[config.mk]
export PLATFORM = asap7
export DESIGN_NAME = branch_resolve_unit
export DESIGN_NICKNAME = d
export VERILOG_FILES = /design/src/rtl/branch_resolve_unit.sv
export SDC_FILE = /design/constraint.sdc
export NUM_CORES = 1
export LEC_CHECK = 0
export BUFFER_PORTS_ARGS = -buffer_cell BUFx2_ASAP7_75t_R
export CORE_ASPECT_RATIO = 0.75
export CORE_MARGIN = 2
export CORE_UTILIZATION = 55
export CORNER = TC
export CTS_BUF_LIST = BUFx8_ASAP7_75t_R
export CTS_CLUSTER_SIZE = 20
export DETAILED_ROUTE_END_ITERATION = 8
export PLACE_DENSITY = 0.84
export SLEW_MARGIN = 20
export SYNTH_ARGS = -nofsm -noshare
export SYNTH_HDL_FRONTEND = slang
export SYNTH_SLANG_ARGS = --single-unit
[constraint.sdc]
# times in ps, capacitances in fF
create_clock -name clk -period 540 [get_ports clk]
set_input_delay 108 -clock clk [delete_from_list [all_inputs] [get_ports clk]]
set_output_delay 108 -clock clk [all_outputs]
set_load 0.5 [all_outputs]
[src/rtl/branch_resolve_unit.sv]
// Branch resolution unit for the multicycle RISC.
// Owns the N,Z,C,V status word and evaluates conditional branches, BAL and jumps.
// A taken transfer raises a redirect to fetch, which is held until fetch accepts it.
// A timed flush of the younger stages follows. A JAL also emits a one-cycle link write.
module branch_resolve_unit #(
    parameter int PC_W      = 16,
    parameter int FLUSH_CYC = 2,
    parameter int BYPASS    = 0,
    parameter int CNT_W     = 16
) (
    input  logic             clk,
    input  logic             rst,
    input  logic             req_valid,
    output logic             req_ready,
    input  logic [15:0]      ins,
    input  logic [PC_W-1:0]  pc,
    input  logic [PC_W-1:0]  rs_val,
    input  logic             flag_we,
    input  logic [3:0]       flag_in,
    output logic [3:0]       psw,
    output logic             redir_valid,
    input  logic             redir_ready,
    output logic [PC_W-1:0]  redir_pc,
    output logic             flush,
    output logic             link_we,
    output logic [PC_W-1:0]  link_data,
    output logic [CNT_W-1:0] taken_cnt,
    output logic [CNT_W-1:0] ntaken_cnt
);

    localparam int FC_W = (FLUSH_CYC > 1) ? $clog2(FLUSH_CYC) : 1;

    typedef enum logic [1:0] {
        S_IDLE,
        S_REDIRECT,
        S_FLUSH
    } state_t;

    state_t state, state_nxt;

    logic [FC_W-1:0] flush_cnt;
    logic            accept;
    logic [3:0]      eval_f;
    logic [4:0]      opcode;
    logic [2:0]      cond;
    logic            cond_true;
    logic            taken_p0;
    logic            is_cond_p0;
    logic            is_link_p0;
    logic [PC_W-1:0] tgt_p0;

    // Counters stick at all-ones instead of wrapping.
    function automatic logic [CNT_W-1:0] sat_inc(input logic [CNT_W-1:0] v);
        return (&v) ? v : v + 1'b1;
    endfunction

    function automatic logic [PC_W-1:0] sext8(input logic [7:0] o);
        logic signed [PC_W-1:0] s;
        s = {{(PC_W-8){o[7]}}, o};
        return $unsigned(s);
    endfunction

    function automatic logic [PC_W-1:0] sext11(input logic [10:0] o);
        logic signed [PC_W-1:0] s;
        s = {{(PC_W-11){o[10]}}, o};
        return $unsigned(s);
    endfunction

    assign opcode = ins[15:11];
    assign cond   = ins[10:8];
    assign accept = req_valid & req_ready;
    // With bypass, flags written by the ALU this very cycle decide the branch.
    assign eval_f = ((BYPASS != 0) && flag_we) ? flag_in : psw;

    // Condition-code evaluation against {N,Z,C,V}.
    always_comb begin
        cond_true = 1'b0;
        case (cond)
            3'b000:  cond_true = ~eval_f[2];
            3'b001:  cond_true =  eval_f[2];
            3'b010:  cond_true =  eval_f[1];
            3'b011:  cond_true = ~eval_f[1];
            3'b100:  cond_true =  eval_f[3];
            3'b101:  cond_true = ~eval_f[3];
            3'b110:  cond_true =  eval_f[0];
            default: cond_true = ~eval_f[0];
        endcase
    end

    // Instruction decode: taken decision, target and link request.
    always_comb begin
        taken_p0   = 1'b0;
        is_cond_p0 = 1'b0;
        is_link_p0 = 1'b0;
        tgt_p0     = '0;
        case (opcode)
            5'b11000: begin
                is_cond_p0 = 1'b1;
                taken_p0   = cond_true;
                tgt_p0     = pc + sext8(ins[7:0]);
            end
            5'b11001, 5'b10000: begin
                taken_p0 = 1'b1;
                tgt_p0   = pc + sext11(ins[10:0]);
            end
            5'b10001: begin
                taken_p0   = 1'b1;
                is_link_p0 = 1'b1;
                tgt_p0     = pc + sext11(ins[10:0]);
            end
            5'b10010: begin
                taken_p0   = 1'b1;
                is_link_p0 = 1'b1;
                tgt_p0     = rs_val;
            end
            5'b10011: begin
                taken_p0 = 1'b1;
                tgt_p0   = rs_val;
            end
            default: ;
        endcase
    end

    // FSM state register.
    always_ff @(posedge clk) begin
        if (rst) state <= S_IDLE;
        else     state <= state_nxt;
    end

    // FSM next state and request handshake.
    always_comb begin
        state_nxt = state;
        req_ready = 1'b0;
        case (state)
            S_IDLE: begin
                req_ready = 1'b1;
                if (req_valid && taken_p0) state_nxt = S_REDIRECT;
            end
            S_REDIRECT: begin
                if (redir_ready) state_nxt = (FLUSH_CYC == 0) ? S_IDLE : S_FLUSH;
            end
            S_FLUSH: begin
                if (flush_cnt == '0) state_nxt = S_IDLE;
            end
            default: state_nxt = S_IDLE;
        endcase
    end

    // Status word: the ALU may write it in any state.
    always_ff @(posedge clk) begin
        if (rst)          psw <= 4'b0000;
        else if (flag_we) psw <= flag_in;
    end

    // Redirect, link, flush timing and statistics registers.
    always_ff @(posedge clk) begin
        if (rst) begin
            redir_valid <= 1'b0;
            redir_pc    <= '0;
            flush       <= 1'b0;
            flush_cnt   <= '0;
            link_we     <= 1'b0;
            link_data   <= '0;
            taken_cnt   <= '0;
            ntaken_cnt  <= '0;
        end else begin
            link_we <= 1'b0;
            case (state)
                S_IDLE: begin
                    if (accept) begin
                        if (taken_p0) begin
                            redir_valid <= 1'b1;
                            redir_pc    <= tgt_p0;
                            taken_cnt   <= sat_inc(taken_cnt);
                            if (is_link_p0) begin
                                link_we   <= 1'b1;
                                link_data <= pc + {{(PC_W-1){1'b0}}, 1'b1};
                            end
                        end else if (is_cond_p0) begin
                            ntaken_cnt <= sat_inc(ntaken_cnt);
                        end
                    end
                end
                S_REDIRECT: begin
                    if (redir_ready) begin
                        redir_valid <= 1'b0;
                        if (FLUSH_CYC > 0) begin
                            flush     <= 1'b1;
                            flush_cnt <= FC_W'(FLUSH_CYC - 1);
                        end
                    end
                end
                S_FLUSH: begin
                    if (flush_cnt == '0) flush <= 1'b0;
                    else                 flush_cnt <= flush_cnt - 1'b1;
                end
                default: ;
            endcase
        end
    end

endmodule

==> impl_results.md, run 1 <==
* Status: completed
* Die Y at 13.6 um
* DP HPWL at 1250 um
* Clk Latency, worst-skew pair at 54 ps
* Synthesized Nets at 617
* Detailed Routing Iterations Pass 1 at 4
* Post-Synthesis Cells at 558
* Comb power frac at 19.4%
* Skew final at ~3.7 ps
* Critical Setup Path Class: input port to register
* Seq/Total Area, Yosys at between 30% and 40%
* Starting DRT DRC Count at between 150 and 200
* Fin. max-slew vios at 0
* Yosys reg bits at 74
* Die area at between 200 and 250 um2
* First-pass GRT wire length at 2430 um
* Leak Pwr at roughly 74 nW
* Class of the worst hold path: register to register
* Unique cell type count in the Yosys netlist at 42
* Detailed Route WL at 1560 um
* CTS tree: done
* Most common flop cell mapped by yosys: DFFHQNx1
* Hold Buf Count CTS at 0
* Fin nets at 734
* Total Negative Setup Slacks at 0 ps
* Placed Area at slightly below 80 um2
* GRT Util Overall at under 10%
* Final setup viols at 0
* Fin crit share at between 80 and 90%
* Total CTS buffers at 9
* Crit path max fanout at 7
* Ys Warns at 1
* Die width at 16.9 um
* Area grow syn2layout at 17.0%
* Commonest cells in the synthesized netlist: 96 x INVx1, 74 x DFFHQNx1, 41 x AO21x1
* Sw power at between 0.0001 and 0.00015 W
* Slew @ Worst Pin at 211 ps
* Crit path launch: pc[0]
* Post-CTS sizing at 0
* Area contributors post-synth: DFFHQNx1 32%, OA211x2 6.8%, XNOR2x2 6.6%
* Reg-to-Reg End: taken_cnt[4]
* WP data required at 587 ps
* Clock Pin Slew Worst Setup and Hold Paths at 16 ps
* Peak supply drop at 0.00179 V
* Diode count at 0
* Clock tree buffer depth at 2
* Critical Path AT at a little under 500 ps
* # fillers at 678
* Vias in the first global route at 4,909
* Int Pwr at roughly 0.00027 W
* Fmax at 2.25 GHz
* Post-synth ARST share at 0%
* ANT nets after route at 0
* Grt ovf at 0
* Power share of the sequential group at 45.9%
* Root buffer cell: BUFx8
* Flop-to-flop setup slack at 162 ps
* Rel. slew slack at 34.0%
* Worst r2r path cells at 9
* Maximum number of pins on one net before global-route repair at 66
* Final Critical Period at 444 ps
* IO Count at around 130
* Vias/cell at 7.26
* Area leader, netlist: DFFHQNx1
* Sink Count at 74
* Crit. End Element: register
* # Post-CTS Setup Buffers at 0
* FF-to-FF Start: taken_cnt[3]
* RSZ-0062 raised after global routing: no
* Initial Utilization at 56.3%
* H-tree levels at 3
* Number of remaining DRC errors at 0
* Share of cells above drive strength 1 at between 40% and 50%
* Core area at 121 um2
* Post-synth top area share at 31.7%
* Placement row count at 35
* Count leader, synth: INVx1
* Max Cap Viol at 0
* GP Congestion at 0.587
* PortBufs at 128
* Final Hold Vio Count at 0
* Clk network pwr share at about a third
* Synth Cell Area at 68.1 um2
* Syn_area_per_cell at 0.122 um2
* Routed via count at about 5,400
* Finished Cell Area at about 80 um2
* Sw Share at 27.8%
* Wire length per cell at 2.08 um
* Pwr per Cell Area at 4630 mW/mm2
* Worst setup path end: redir_pc[14]
* Setup crit start kind: input port
## placed cells by master, fill, tap and decap left out, drive strengths merged
master	count
AND5	2
OR4	8
NOR3	1
XNOR2	30
OA211	40
AO211	2
AO21	41
FA	2
NAND3	4
MAJ	1
AND3	38
OA22	1
AOI211	4
OR3	21
AND2	22
AOI21	8
OR2	19
NOR2	9
XOR2	12
NAND2	38
OR5	3
AOI221	2
OAI21	11
AND4	4
AOI22	1
INV	105
AO22	7
AO222	1
AO221	13
AO32	1
BUF	140
DFFHQN	74
OA21	15
## power groups by stage
stage | Clock (W) | Combinational, W | Sequential (W)
6_report | 0.000128 | 0.0000716 | 0.000169
5_1_grt | 0.000134 | 0.0000752 | 0.000169
4_1_cts | 0.000128 | 0.0000714 | 0.000169
3_5_place_dp | 0 | 0.0000711 | 0.000175
3_3_place_gp | 0 | 0.0000704 | 0.000175
2_1_floorplan | 0 | 0.0000537 | 0.000175
## worst min-delay path by stage
stage                              start        endpoint  slack, ps  cells after the start
after floorplan            taken_cnt[14]   taken_cnt[14]         55                      1
final                      taken_cnt[14]   taken_cnt[14]         57                      1
after CTS                  taken_cnt[14]   taken_cnt[14]         58                      1
after global placement      taken_cnt[9]    taken_cnt[9]         56                      1
after detailed placement  ntaken_cnt[15]  ntaken_cnt[15]         57                      1
after global routing       taken_cnt[14]   taken_cnt[14]         60                      1
## per-layer routing
| metal | vias up | routed length (um) | GRT usage (%) |
|---|---|---|---|
| M1 | 2119 | - | - |
| M2 | 2897 | 600 | 17.9 |
| M3 | 333 | 693 | 15.2 |
| M4 | 96 | 169 | 3.53 |
| M5 | 0 | 96 | 2.93 |
| M6 | 0 | 0 | 0 |
| M7 | - | 0 | 0 |
## flip-flops by register name, summed over array words and instances (netlist names)
register,count
psw,4
state,2
link_data,16
flush_cnt,1
link_we,1
redir_valid,1
taken_cnt,16
redir_pc,16
ntaken_cnt,16
flush,1
## through the flow
step / setup WS [ps] / hold WS (ps) / cells / power (W) / utilization, %
after global placement: 51.0 / 56.2 / 734 / 0.000245 / 64.1
after detailed placement: 49.2 / 57.2 / 734 / 0.000246 / 64.1
final: 95.7 / 57.2 / 750 / 0.000369 / 65.9
after global routing: 89.9 / 60.2 / 750 / 0.000378 / 65.9
after floorplan: 78.2 / 54.5 / 558 / 0.000228 / -
after CTS: 101 / 57.7 / 750 / 0.000369 / 65.9
## cells by family after synthesis
group	Yosys count	share of synthesized area (%)
flops	74	31.7
simple gates	169	23.1
compound gates	147	24.9
buf+inv	123	9.57
xor+xnor	42	9.95
fa+ha+maj	3	0.792
## worst max-delay path, cell delays in order
cell and delay (ps):
BUFx2 25, AO22x1 33, AO22x1 34, FAx1 33, INVx1 15, AO21x1 27
AO221x1 30, OA211x2 41, AO211x2 32, AO32x1 34, AO21x1 24, AO21x1 21
OA211x2 31
## final cells by class
type                       count  area [um2]  area share (%)
clock buffer                   9        1.57            1.98
clock inverter                 7       0.554           0.695
inverter                      98        4.33            5.43
multi-input combinational    361        40.0            50.2
sequential                    74        21.6            27.1
tap                           70        2.04            2.56
timing repair buffer         131        9.59            12.0
Power figures use the tool's default switching activity.
==> run 2: changes to the inputs <==
--- a/config.mk
+++ b/config.mk
@@ -8,12 +8,12 @@
 export BUFFER_PORTS_ARGS = -buffer_cell BUFx2_ASAP7_75t_R
 export CORE_ASPECT_RATIO = 0.75
 export CORE_MARGIN = 2
-export CORE_UTILIZATION = 55
+export CORE_UTILIZATION = 51
 export CORNER = TC
 export CTS_BUF_LIST = BUFx8_ASAP7_75t_R
 export CTS_CLUSTER_SIZE = 20
 export DETAILED_ROUTE_END_ITERATION = 8
-export PLACE_DENSITY = 0.84
+export PLACE_DENSITY = 0.82
 export SLEW_MARGIN = 20
 export SYNTH_ARGS = -nofsm -noshare
 export SYNTH_HDL_FRONTEND = slang
==> constraint.sdc (replaced) <==
# times in ps, capacitances in fF
create_clock -name clk -period 400 [get_ports clk]
set_input_delay 80 -clock clk [delete_from_list [all_inputs] [get_ports clk]]
set_output_delay 80 -clock clk [all_outputs]
set_load 0.5 [all_outputs]
==> impl_results.md, run 2 (same netlist as run 1, synthesis figures left out) <==
* Critical Setup Path Class: input port to register
* Commonest non-fill, non-tap cell in the layout: BUFx2
* Footprint of the multi-input gates at 40.1 um2
* Diode count at 0
* Detailed Routing Iterations Pass 1 at 4
* FF-to-FF Start: taken_cnt[2]
* Die width at roughly 17 um
* Detailed Route WL at around 1700 um
* IO Count at 129
* Grt ovf at 0
* PortBufs at 128
* GRT Util Overall at 8.07%
* Most frequent CP cell: AO21x1
* Root buffer cell: BUFx8
* Post-CTS sizing at 0
* PnR worst setup slack at 7.87 ps
* Final Critical Period at 392 ps
* Maximum number of pins on one net before global-route repair at 42
* Finished Cell Area at roughly 84 um2
* Cell chain of the critical path: BUFx2, AO22x2, AO22x2, FAx1, INVx1, AO21x1, AO221x1, OA211x2, AO211x2, AO32x1, AO21x1, AO21x1, OA211x2
* Crit path max fanout at 5
* Status: completed
* Leak Pwr at 80.4 nW
* Fin crit share at between 90% and 100%
* First-pass GRT wire length at 2570 um
* Total power at 0.000513 W
* Slew @ Worst Pin at 117 ps
* Initial Utilization at roughly 53%
* Flop-to-flop setup slack at 19 ps
* Crit path launch: pc[1]
* Clk Latency, worst-skew pair at ~54 ps
* Sink Count at 74
* Pwr per Cell Area at 6120 mW/mm2
* Class of the worst hold path: input port to register
* Post-Place Setup Slack at -42.9 ps
* Final hold slack at 57.1 ps
* GR Util M4 at 3.19%
* Share of cells above drive strength 1 at 47.3%
* Die Y at 14.0 um
* RSZ-0062 raised after global routing: no
* Fmax at 2.55 GHz
* Hold Path Stages at 3
* DP HPWL at approximately 1400 um
* ANT nets after route at 0
* Routed via count at 5,655
* Worst path slowest cell: OA211x2
* Worst hold path startpoint: rs_val[11]
* Total CTS buffers at 9
* Hold Buf Count CTS at 0
* Die area at between 200 and 250 um2
* Top cell family by delay on the critical path: compound AO/OA/AOI/OAI gates
* Placement row count at 36
* Most frequent cells in the layout: 128 x BUFx2, 95 x INVx1, 74 x DFFHQNx1, 45 x BUFx3, 41 x AO21x1
* Wire length per cell at 2.09 um
* # fillers at 649
* WP buf/inv at 2
* FF/Latch Area at 21.6 um2
* Max Cap Viol at 0
* Placed Area at 81.5 um2
* Setup crit start kind: input port
* H-tree levels at 3
* Skew final at 3.56 ps
* Fin. max-slew vios at 0
* Worst path max stage delay at 39 ps
* Starting DRT DRC Count at 183
* Vias/cell at 7.11
* # Post-CTS Setup Buffers at 0
* Final setup viols at 0
* Crit. End Element: register
* Final Hold Vio Count at 0
* WHS Endpoint: redir_pc[11]
* Peak supply drop at between 0.0015 and 0.002 V
* Area grow syn2layout at 22.9%
* Core area at 129 um2
* Grt peak-use layer: M2
* Total Negative Setup Slacks at 0 ps
* Worst r2r path cells at 10
* Global routing usage on M2 at 17.0%
* Clock tree buffer depth at 2
* Rel. slew slack at 63.6%
* GP Congestion at 0.614
* Critical Path AT at 440 ps
* M3 layer usage reported by global route at 15.7%
* Vias in the first global route at 5,239
* Reg-to-Reg End: taken_cnt[2]
* CTS tree: done
* Number of remaining DRC errors at 0
* Clock Pin Slew Worst Setup and Hold Paths at roughly 16 ps
* WP data required at 447 ps
* Fin nets at 777
run 2: worst max-delay path by stage:
| stage | end | slack [ps] | cells past startpoint |
|---|---|---|---|
| 2_1_floorplan | redir_pc[14] | -29 | 13 |
| 3_3_place_gp | redir_pc[14] | -39 | 13 |
| 3_5_place_dp | redir_pc[14] | -43 | 13 |
| 4_1_cts | redir_pc[14] | 11 | 13 |
| 5_1_grt | redir_pc[14] | 0.3 | 13 |
| 6_report | redir_pc[14] | 8 | 13 |
run 2: power by group:
group | switching, W | internal (W) | leakage, nW | total [W]
Clock | 0.0000880 | 0.0000915 | 2.95 | 0.000180
Sequential | 0.00000229 | 0.000226 | 16.3 | 0.000228
Combinational | 0.0000495 | 0.0000552 | 61.1 | 0.000105
Total | 0.000140 | 0.000373 | 80.4 | 0.000513
run 2: through the flow:
stage	utilization (%)	cells
5_1_grt	64.8	795
3_3_place_gp	63.1	779
6_report	64.8	795
4_1_cts	64.8	795
3_5_place_dp	63.1	779
2_1_floorplan	-	558
run 2: worst reg2reg max path, stage delays in order (launching register included):
cell and delay (ps):
DFFHQNx1 63, OR3x1 48, OR4x1 50, OR4x1 52
NOR2x1 15, AO211x2 26, BUFx3 24, OR2x2 25
BUFx3 22, XNOR2x2 35, AND2x2 19
run 2: layer usage:
metal	wire (um)	vias to the layer above
M5	115	2
M3	751	371
M6	0	0
M7	0	-
M2	602	2969
M1	-	2206
M4	190	107
run 2: area by class of cell:
| cell class | count | share of cell area [%] |
|---|---|---|
| flip-flops and latches | 74 | 25.8 |
| inverters | 98 | 5.17 |
| clock inverters | 6 | 0.592 |
| multi-input cells | 361 | 47.8 |
| clock buffers | 10 | 2.09 |
| repair buffers | 174 | 16.0 |
| well taps | 72 | 2.51 |
==> run 3: changes to the inputs <==
--- a/config.mk
+++ b/config.mk
@@ -5,15 +5,15 @@
 export SDC_FILE = /design/constraint.sdc
 export NUM_CORES = 1
 export LEC_CHECK = 0
-export BUFFER_PORTS_ARGS = -buffer_cell BUFx2_ASAP7_75t_R
+export BUFFER_PORTS_ARGS = -buffer_cell BUFx4_ASAP7_75t_R
 export CORE_ASPECT_RATIO = 0.75
 export CORE_MARGIN = 2
-export CORE_UTILIZATION = 51
+export CORE_UTILIZATION = 55
 export CORNER = TC
 export CTS_BUF_LIST = BUFx8_ASAP7_75t_R
 export CTS_CLUSTER_SIZE = 20
 export DETAILED_ROUTE_END_ITERATION = 8
-export PLACE_DENSITY = 0.82
+export PLACE_DENSITY = 0.84
 export SLEW_MARGIN = 20
 export SYNTH_ARGS = -nofsm -noshare
 export SYNTH_HDL_FRONTEND = slang
==> constraint.sdc (replaced) <==
# times in ps, capacitances in fF
create_clock -name clk -period 490 [get_ports clk]
set_input_delay 98 -clock clk [delete_from_list [all_inputs] [get_ports clk]]
set_output_delay 98 -clock clk [all_outputs]
set_load 0.5 [all_outputs]
==> impl_results.md, run 3 (same netlist as run 1, synthesis figures left out) <==
* FF-to-FF Start: taken_cnt[3]
* Cell chain of the critical path: BUFx4, AO22x1, AO22x1, FAx1, INVx1, AO21x1, AO221x1, OA211x2, AO211x2, AO32x1, AO21x1, AO21x1, OA211x2
* Peak supply drop at 0.00211 V
* Detailed Route WL at 1580 um
* Flop-to-flop setup slack at 115 ps
* Status: completed
* Sw power at 0.000111 W
* Die area at 230 um2
* Power share of the sequential group at a little under half
* Leak Pwr at 83.0 nW
* WHS Endpoint: taken_cnt[14]
* Total Negative Setup Slacks at 0 ps
* Top cell family by delay on the critical path: compound AO/OA/AOI/OAI gates
* Critical Path AT at between 400 and 500 ps
* H-tree levels at 3
* Post-CTS sizing at 0
* Worst r2r path cells at 9
* Final setup viols at 0
* GRT Util Overall at 8.14%
* Initial Utilization at 56.3%
* Clk Latency, worst-skew pair at 54 ps
* Placement row count at 35
* Detailed Routing Iterations Pass 1 at 4
* Clock Pin Slew Worst Setup and Hold Paths at 16 ps
* Total CTS buffers at 9
* Clk network pwr share at 33.8%
* Grt ovf at 0
* Worst path max stage delay at slightly above 40 ps
* Die Y at 13.6 um
* Commonest non-fill, non-tap cell in the layout: BUFx4
* Die width at around 17 um
* DP HPWL at 1260 um
* Fin. max-slew vios at 0
* Final Hold Vio Count at 0
* # Post-CTS Setup Buffers at 0
* Class of the worst hold path: register to register
* Root buffer cell: BUFx8
* Max Cap Viol at 0
* ANT nets after route at 0
* PortBufs at 128
* Vias/cell at 7.22
* Final Critical Period at 432 ps
* Hold Buf Count CTS at 0
* Number of remaining DRC errors at 0
* Fmax at 2.31 GHz
* CTS tree: done
* Rel. slew slack at 33.1%
* Diode count at 0
* Hold Path Stages at 1
* Dpl cells at 734
* Clock tree buffer depth at 2
* Area grow syn2layout at 22.8%
* Total power at 0.000411 W
* Setup crit start kind: input port
* Finished Layout Cells at 750
* GP Congestion at 0.580
* Fin crit share at between 80 and 90%
* Critical Setup Path Class: input port to register
* Comb power frac at between 20% and 30%
* Sw Share at 27.1%
* Final hold slack at slightly below 60 ps
* Crit. End Element: register
* Worst hold path startpoint: taken_cnt[14]
* Worst path slowest cell: OA211x2
* Fin nets at 734
* IO Count at between 100 and 150
* # fillers at 641
* Maximum number of pins on one net before global-route repair at 66
* WP buf/inv at 2
* Most frequent CP cell: AO21x1
* WP data required at 536 ps
* Slew @ Worst Pin at approximately 210 ps
* First-pass GRT wire length at 2440 um
* Vias in the first global route at 4,885
* Wire length per cell at 2.10 um
* Sink Count at 74
* Core area at 121 um2
* Routed via count at 5,417
* Share of cells above drive strength 1 at 43.5%
* Skew final at 3.01 ps
* Reg-to-Reg End: taken_cnt[4]
* Most frequent cells in the layout: 128 x BUFx4, 96 x INVx1, 74 x DFFHQNx1, 41 x AO21x1, 40 x OA211x2
* Starting DRT DRC Count at 97
* RSZ-0062 raised after global routing: no
* Pwr per Cell Area at 4920 mW/mm2
* Crit path max fanout at 6
* Int Pwr at 0.000300 W
run 3: power by group through the flow:
| stage | Sequential [W] | Clock (W) | Combinational, W |
|---|---|---|---|
| after CTS | 0.000187 | 0.000140 | 0.0000857 |
| final | 0.000187 | 0.000139 | 0.0000858 |
| after floorplan | 0.000192 | 0 | 0.0000592 |
| after detailed placement | 0.000193 | 0 | 0.0000853 |
| after global routing | 0.000186 | 0.000148 | 0.0000895 |
| after global placement | 0.000193 | 0 | 0.0000845 |
run 3: worst max-delay path by stage:
| stage | startpoint | endpoint | cells past startpoint |
|---|---|---|---|
| after floorplan | pc[0] | redir_pc[14] | 13 |
| after global placement | pc[1] | redir_pc[14] | 13 |
| after detailed placement | pc[1] | redir_pc[14] | 13 |
| after CTS | pc[1] | redir_pc[14] | 13 |
| after global routing | pc[1] | redir_pc[14] | 13 |
| final | pc[1] | redir_pc[14] | 13 |
run 3: worst register-to-register path: cells and delay by family, from the launching register on:
family,cells,stage delay [ps]
AOI/OAI and AO/OA,2,71
and+or+nand+nor,7,235
DFF,1,64
run 3: per-layer routing:
layer,track usage (%),up-vias,wire length [um]
M2,17.9,2796,591
M1,-,2119,-
M5,2.73,0,89
M6,0,0,0
M7,0,-,0
M4,3.21,89,177
M3,15.8,413,716
run 3: stage by stage:
step	instance area [um2]	setup slack, ps	utilization, %
floorplan	68.1	38.2	-
global placement	81.3	11.8	67.2
detailed placement	81.3	7.56	67.2
CTS	83.6	60.2	69.1
global route	83.6	53.8	69.1
finish	83.6	58.0	69.1
run 3: final cells by class:
type | instances | area [um2] | share of cell area (%)
flip-flops and latches | 74 | 21.6 | 25.8
inverters | 98 | 4.33 | 5.18
well taps | 70 | 2.04 | 2.44
repair buffers | 131 | 13.3 | 15.9
clock inverters | 7 | 0.744 | 0.889
multi-input cells | 361 | 40.0 | 47.9
clock buffers | 9 | 1.57 | 1.88
